**src/rtl/rx_ds_token.sv**
```systemverilog
// rx_ds_token: turns decoded N-chars/L-chars into link tokens
// (NULL, FCT, time codes, EOP/EEP) and queues data for the host side.
//
// Ports:
//   rxClk, rxReset      clock; asynchronous active-high reset
//   q, nchar, lchar     char from rx_DS_char (L-char code in q[1:0])
//   parityError         parity failure level from rx_DS_char
//   rdData, rdValid     FIFO head {marker, byte}; valid when non-empty
//   rdReady             pops the head when rdValid is high
//   fifoCount           entries currently held
//   gotNull/gotFct/tick one-cycle token pulses
//   timeCode            last time code received
//   nullSeen, escError, parError, overflow   sticky status flags
module rx_ds_token #(
    parameter int DEPTH_LOG2 = 3
) (
    input  logic                  rxClk,
    input  logic                  rxReset,
    input  logic [7:0]            q,
    input  logic                  nchar,
    input  logic                  lchar,
    input  logic                  parityError,
    output logic [8:0]            rdData,
    output logic                  rdValid,
    input  logic                  rdReady,
    output logic [DEPTH_LOG2:0]   fifoCount,
    output logic                  gotNull,
    output logic                  gotFct,
    output logic                  tick,
    output logic [7:0]            timeCode,
    output logic                  nullSeen,
    output logic                  escError,
    output logic                  parError,
    output logic                  overflow
);

    localparam int DEPTH = 1 << DEPTH_LOG2;
    localparam logic [DEPTH_LOG2:0] FULL_CNT = (DEPTH_LOG2 + 1)'(DEPTH);

    localparam logic [1:0] L_FCT = 2'd0;
    localparam logic [1:0] L_EEP = 2'd1;
    localparam logic [1:0] L_EOP = 2'd2;
    localparam logic [1:0] L_ESC = 2'd3;

    typedef enum logic [2:0] {
        WAIT_NULL,
        WAIT_ESC,
        RUN,
        ESC,
        HALT
    } state_t;

    state_t state, state_next;

    logic       is_fct, is_eep, is_eop, is_esc;
    logic       push_req;
    logic [8:0] push_data;
    logic       null_hit, fct_hit, tick_hit, esc_bad;

    logic [8:0]            mem [DEPTH];
    logic [DEPTH_LOG2-1:0] wr_ptr, rd_ptr;
    logic                  pop, full, push_ok;

    always_comb begin
        state_next = state;
        push_req   = 1'b0;
        push_data  = 9'h000;
        null_hit   = 1'b0;
        fct_hit    = 1'b0;
        tick_hit   = 1'b0;
        esc_bad    = 1'b0;
        is_fct     = lchar && (q[1:0] == L_FCT);
        is_eep     = lchar && (q[1:0] == L_EEP);
        is_eop     = lchar && (q[1:0] == L_EOP);
        is_esc     = lchar && (q[1:0] == L_ESC);

        // A parity failure wins over any char strobed in the same cycle.
        if (parityError) begin
            state_next = HALT;
        end else begin
            unique case (state)
                WAIT_NULL: begin
                    if (is_esc) state_next = WAIT_ESC;
                end
                WAIT_ESC: begin
                    if (is_fct) begin
                        null_hit   = 1'b1;
                        state_next = RUN;
                    end else if (nchar || (lchar && !is_esc)) begin
                        state_next = WAIT_NULL;
                    end
                end
                RUN: begin
                    if (nchar) begin
                        push_req  = 1'b1;
                        push_data = {1'b0, q};
                    end else if (is_eop) begin
                        push_req  = 1'b1;
                        push_data = 9'h100;
                    end else if (is_eep) begin
                        push_req  = 1'b1;
                        push_data = 9'h101;
                    end else if (is_fct) begin
                        fct_hit = 1'b1;
                    end else if (is_esc) begin
                        state_next = ESC;
                    end
                end
                ESC: begin
                    if (is_fct) begin
                        null_hit   = 1'b1;
                        state_next = RUN;
                    end else if (nchar) begin
                        tick_hit   = 1'b1;
                        state_next = RUN;
                    end else if (lchar) begin
                        esc_bad    = 1'b1;
                        state_next = HALT;
                    end
                end
                HALT: begin
                    state_next = HALT;
                end
                default: begin
                    state_next = HALT;
                end
            endcase
        end
    end

    assign rdValid = (fifoCount != '0);
    assign full    = (fifoCount == FULL_CNT);
    assign pop     = rdValid && rdReady;
    // A full FIFO still accepts a push when the head leaves in the same cycle.
    assign push_ok = push_req && (!full || pop);
    assign rdData  = rdValid ? mem[rd_ptr] : 9'h000;

    always_ff @(posedge rxClk) begin
        if (push_ok) mem[wr_ptr] <= push_data;
    end

    always_ff @(posedge rxClk or posedge rxReset) begin
        if (rxReset) begin
            state     <= WAIT_NULL;
            wr_ptr    <= '0;
            rd_ptr    <= '0;
            fifoCount <= '0;
            gotNull   <= 1'b0;
            gotFct    <= 1'b0;
            tick      <= 1'b0;
            timeCode  <= 8'h00;
            nullSeen  <= 1'b0;
            escError  <= 1'b0;
            parError  <= 1'b0;
            overflow  <= 1'b0;
        end else begin
            state   <= state_next;
            gotNull <= null_hit;
            gotFct  <= fct_hit;
            tick    <= tick_hit;
            if (tick_hit)    timeCode <= q;
            if (null_hit)    nullSeen <= 1'b1;
            if (esc_bad)     escError <= 1'b1;
            if (parityError) parError <= 1'b1;
            if (push_req && !push_ok) overflow <= 1'b1;
            if (push_ok) wr_ptr <= wr_ptr + 1'b1;
            if (pop)     rd_ptr <= rd_ptr + 1'b1;
            if (push_ok && !pop)      fifoCount <= fifoCount + 1'b1;
            else if (pop && !push_ok) fifoCount <= fifoCount - 1'b1;
        end
    end

endmodule

```
**config.mk**
```make
export PLATFORM = ihp-sg13g2
export DESIGN_NAME = rx_ds_token
export DESIGN_NICKNAME = d
export VERILOG_FILES = /design/src/rtl/rx_ds_token.sv
export SDC_FILE = /design/constraint.sdc
export NUM_CORES = 1
export LEC_CHECK = 0
export BUFFER_PORTS_ARGS = -buffer_cell sg13g2_buf_2
export CORE_ASPECT_RATIO = 1.1
export CORE_MARGIN = 30
export CORE_UTILIZATION = 59
export CTS_CLUSTER_DIAMETER = 60
export CTS_CLUSTER_SIZE = 6
export DETAILED_ROUTE_END_ITERATION = 10
export PLACE_DENSITY = 0.92
export SETUP_SLACK_MARGIN = 0.3
export SLEW_MARGIN = 20
export SYNTH_ARGS = -nofsm -noshare
export SYNTH_HDL_FRONTEND = slang
export SYNTH_SLANG_ARGS = --single-unit
```
**constraint.sdc**
```tcl
create_clock -name rxClk -period 2.2 [get_ports rxClk]
set_input_delay 0.66 -clock rxClk [delete_from_list [all_inputs] [get_ports rxClk]]
set_output_delay 0.66 -clock rxClk [all_outputs]
set_load 0.01 [all_outputs]
```
==> reports/results.ini <==
[status]
outcome=complete, but fails checks
violations=fanout limit

[floorplan]
die_w_um=175.4
start_util=0.6040
rows=33
nWellTaps=0
die_height_um=186.9
core_area_sq_um=14310
die_area_sq_um=32790
io_pins=43

[route]
drt_wl_total_um=15440
drc=0
wl_per_cell_um=30.70
dr.pass1.iters=4
drt_iter0_markers=158
drtAntennaViolNets=0
viasPerCell=6.221
vias=3129

[synthesis]
synth-xor-area-share=0.01343
synth_comb_area_leader=multiplexers
synth_cells=365
ys_top_cells_by_area=dfrbpq_1 (57%), mux2_1 (17%), mux4_1 (7.9%)
yosysMostFrequentCell=dfrbpq_1
synthTopCellsByCount=dfrbpq_1 (100), mux2_1 (82), buf_1 (22)
synth-seq-area-share=0.5668
synth_top_cell_by_area=dfrbpq_1
muxShareOfSynthArea=0.2515
synthSimpleGateAreaFrac=0.09131
synthesis.area_sq_um=8644
yosysWarnings=1
syn_area_per_cell_sq_um=23.68
ys.flop_type=dfrbpq_1
synth_top_area_frac=0.5668
synth_seq_cells=100
synthDistinctLibCells=34
synth_compound_area_frac=0.02644

[worst_setup_path]
crit_required_ps=1540
rrSetupSlack_ps=670
setup.worst_path.end_class=output pin
critical_path_class=reg2out
reg2reg_depth=7
path_max_fanout=6
start_kind=flop
cp.arrival_ps=1210

[clock_network]
clock_sinks=100
cts.clk_slew.worst_paths_ps=40
hold_buffers=0
cts_tree=done
clock_latency_ps=340
root_buffer=buf_4
cts_buffer_depth=2
cts_htree_levels=4
cts_buffers=17

[pwr]
finalPower_w=0.004441
cellPowerDensity_nw_per_um2=441.6
ir_worst_vdd_mv=4.415
leakage_nw=340.6

[global_route]
grt_usage=0.06575
first_global_vias=3244
grt_pass1_wl_um=23740
grt_overflow_total=0
grt_max_degree=17
grt_antenna_before_repair=0

[sta]
max_freq_ghz=0.5348
finalHoldViolCount=0
rsz0062_at_grt=true
skew_ps=4.268
tns_ps=0
fin_crit_ps=1870
maxSlewViolCount=0
maxSlewHeadroom=0.8271
finalSetupViolations=0
drv_fanout=1
tightest_slew_ps=433.6
fin_crit_sh=0.8499
setup_ws_ps=330.3

[placed_design]
pre_cts_ws_ps=153.3
dpl.hpwl_um=11050
io_buffers=42
globalplace.congestion=0.5038

[layout]
syn2layout_area_growth_pct=16.33
final_nets=507
antenna_cells=0
fill_cells=558
drive_gt1_frac=0.1909

[run]
max_cap_violations=0

[min_path]
whs_path_depth=2
hold_class=reg2reg

[cell families after synthesis]
| family | count (synthesis) |
|---|---|
| AND/OR/NAND/NOR | 84 |
| AO/OA/AOI/OAI | 24 |
| other | 1 |
| flip-flops | 100 |
| multiplexers | 100 |
| XOR/XNOR | 8 |
| buffers and inverters | 48 |
[final timing paths]
| path | from | to |
|---|---|---|
| min reg2reg | escError$_DFFE_PP0P_ | escError$_DFFE_PP0P_ |
| min | escError$_DFFE_PP0P_ | escError$_DFFE_PP0P_ |
| max reg2reg | state[2]$_DFFE_PP0P_ | mem[7][5]$_DFFE_PP_ |
| max in group asynchronous | rxReset | timeCode[7]$_DFFE_PP0P_ |
| max | rd_ptr[0]$_DFFE_PP0P_ | rdData[5] |
| min in group asynchronous | rxReset | overflow$_DFFE_PP0P_ |
[flip-flops by register name, indices dropped and copies added, names as in the netlist]
register	count
fifoCount	4
gotNull	1
wr_ptr	3
tick	1
escError	1
nullSeen	1
timeCode	8
mem	72
parError	1
overflow	1
state	3
gotFct	1
rd_ptr	3
[cells in the final DEF (no fill, tap or decap), types with 6 or more instances in the layout]
master	netlist	routed
nand2b_1	12	12
nor3_1	7	7
mux4_1	18	18
and2_1	9	9
dfrbpq_1	100	98
a21oi_2	0	8
nor2_1	11	11
buf_8	2	20
nand3_1	7	7
buf_1	22	20
o21ai_1	7	7
inv_1	10	22
buf_2	5	47
or2_1	6	6
tiehi	1	72
nand2_2	0	7
xnor2_1	6	6
a21oi_1	14	6
mux2_1	82	82
nand2_1	16	9
[power by group]
part | switching (W) | internal [W]
sequential | 0.0000852 | 0.00253
combinational | 0.000291 | 0.000515
clock | 0.000452 | 0.000566
total | 0.000829 | 0.00361
[critical path, stage by stage (launching register included)]
cell and delay, ps:
dfrbpq_2 260, buf_8 130, mux4_1 250, nand2_2 50, a21oi_2 80, buf_2 100
[metal layers]
layer	up-vias	wire, um	global-route usage
Metal1	1569	-	-
Metal2	1444	8942	0.1866
Metal3	114	5720	0.08682
Metal4	2	768	0.002781
Metal5	-	9	0
[metrics by stage]
stage          std cells  hold WS [ps]    util  instance area, sq um
5_1_grt              503         306.7  0.7027                 10060
4_1_cts              502         289.6  0.6967                  9970
6_report             503         284.9  0.7027                 10060
3_5_place_dp         470         279.0  0.6578                  9413
3_3_place_gp         470         272.7  0.6578                  9413
2_1_floorplan        436         284.2       -                  9159
[what timing repair did]
item | 4_1_cts | 5_1_grt
endpoints found under the setup margin | 9 | 10
resized for setup | 17 | 15
pin swaps | 2 | 3
setup buffers | 3 | 1
[cell type report]
class	instances	area, sq um	share of cell area
sequential	100	4903	0.4875
tie	72	522.5	0.05197
timing repair buffer	75	723.9	0.07200
inverter	11	61.69	0.006135
multi-input combinational	216	3387	0.3369
clock buffer	17	391.9	0.03898
clock inverter	12	65.32	0.006496
Power figures use the tool's default switching activity.
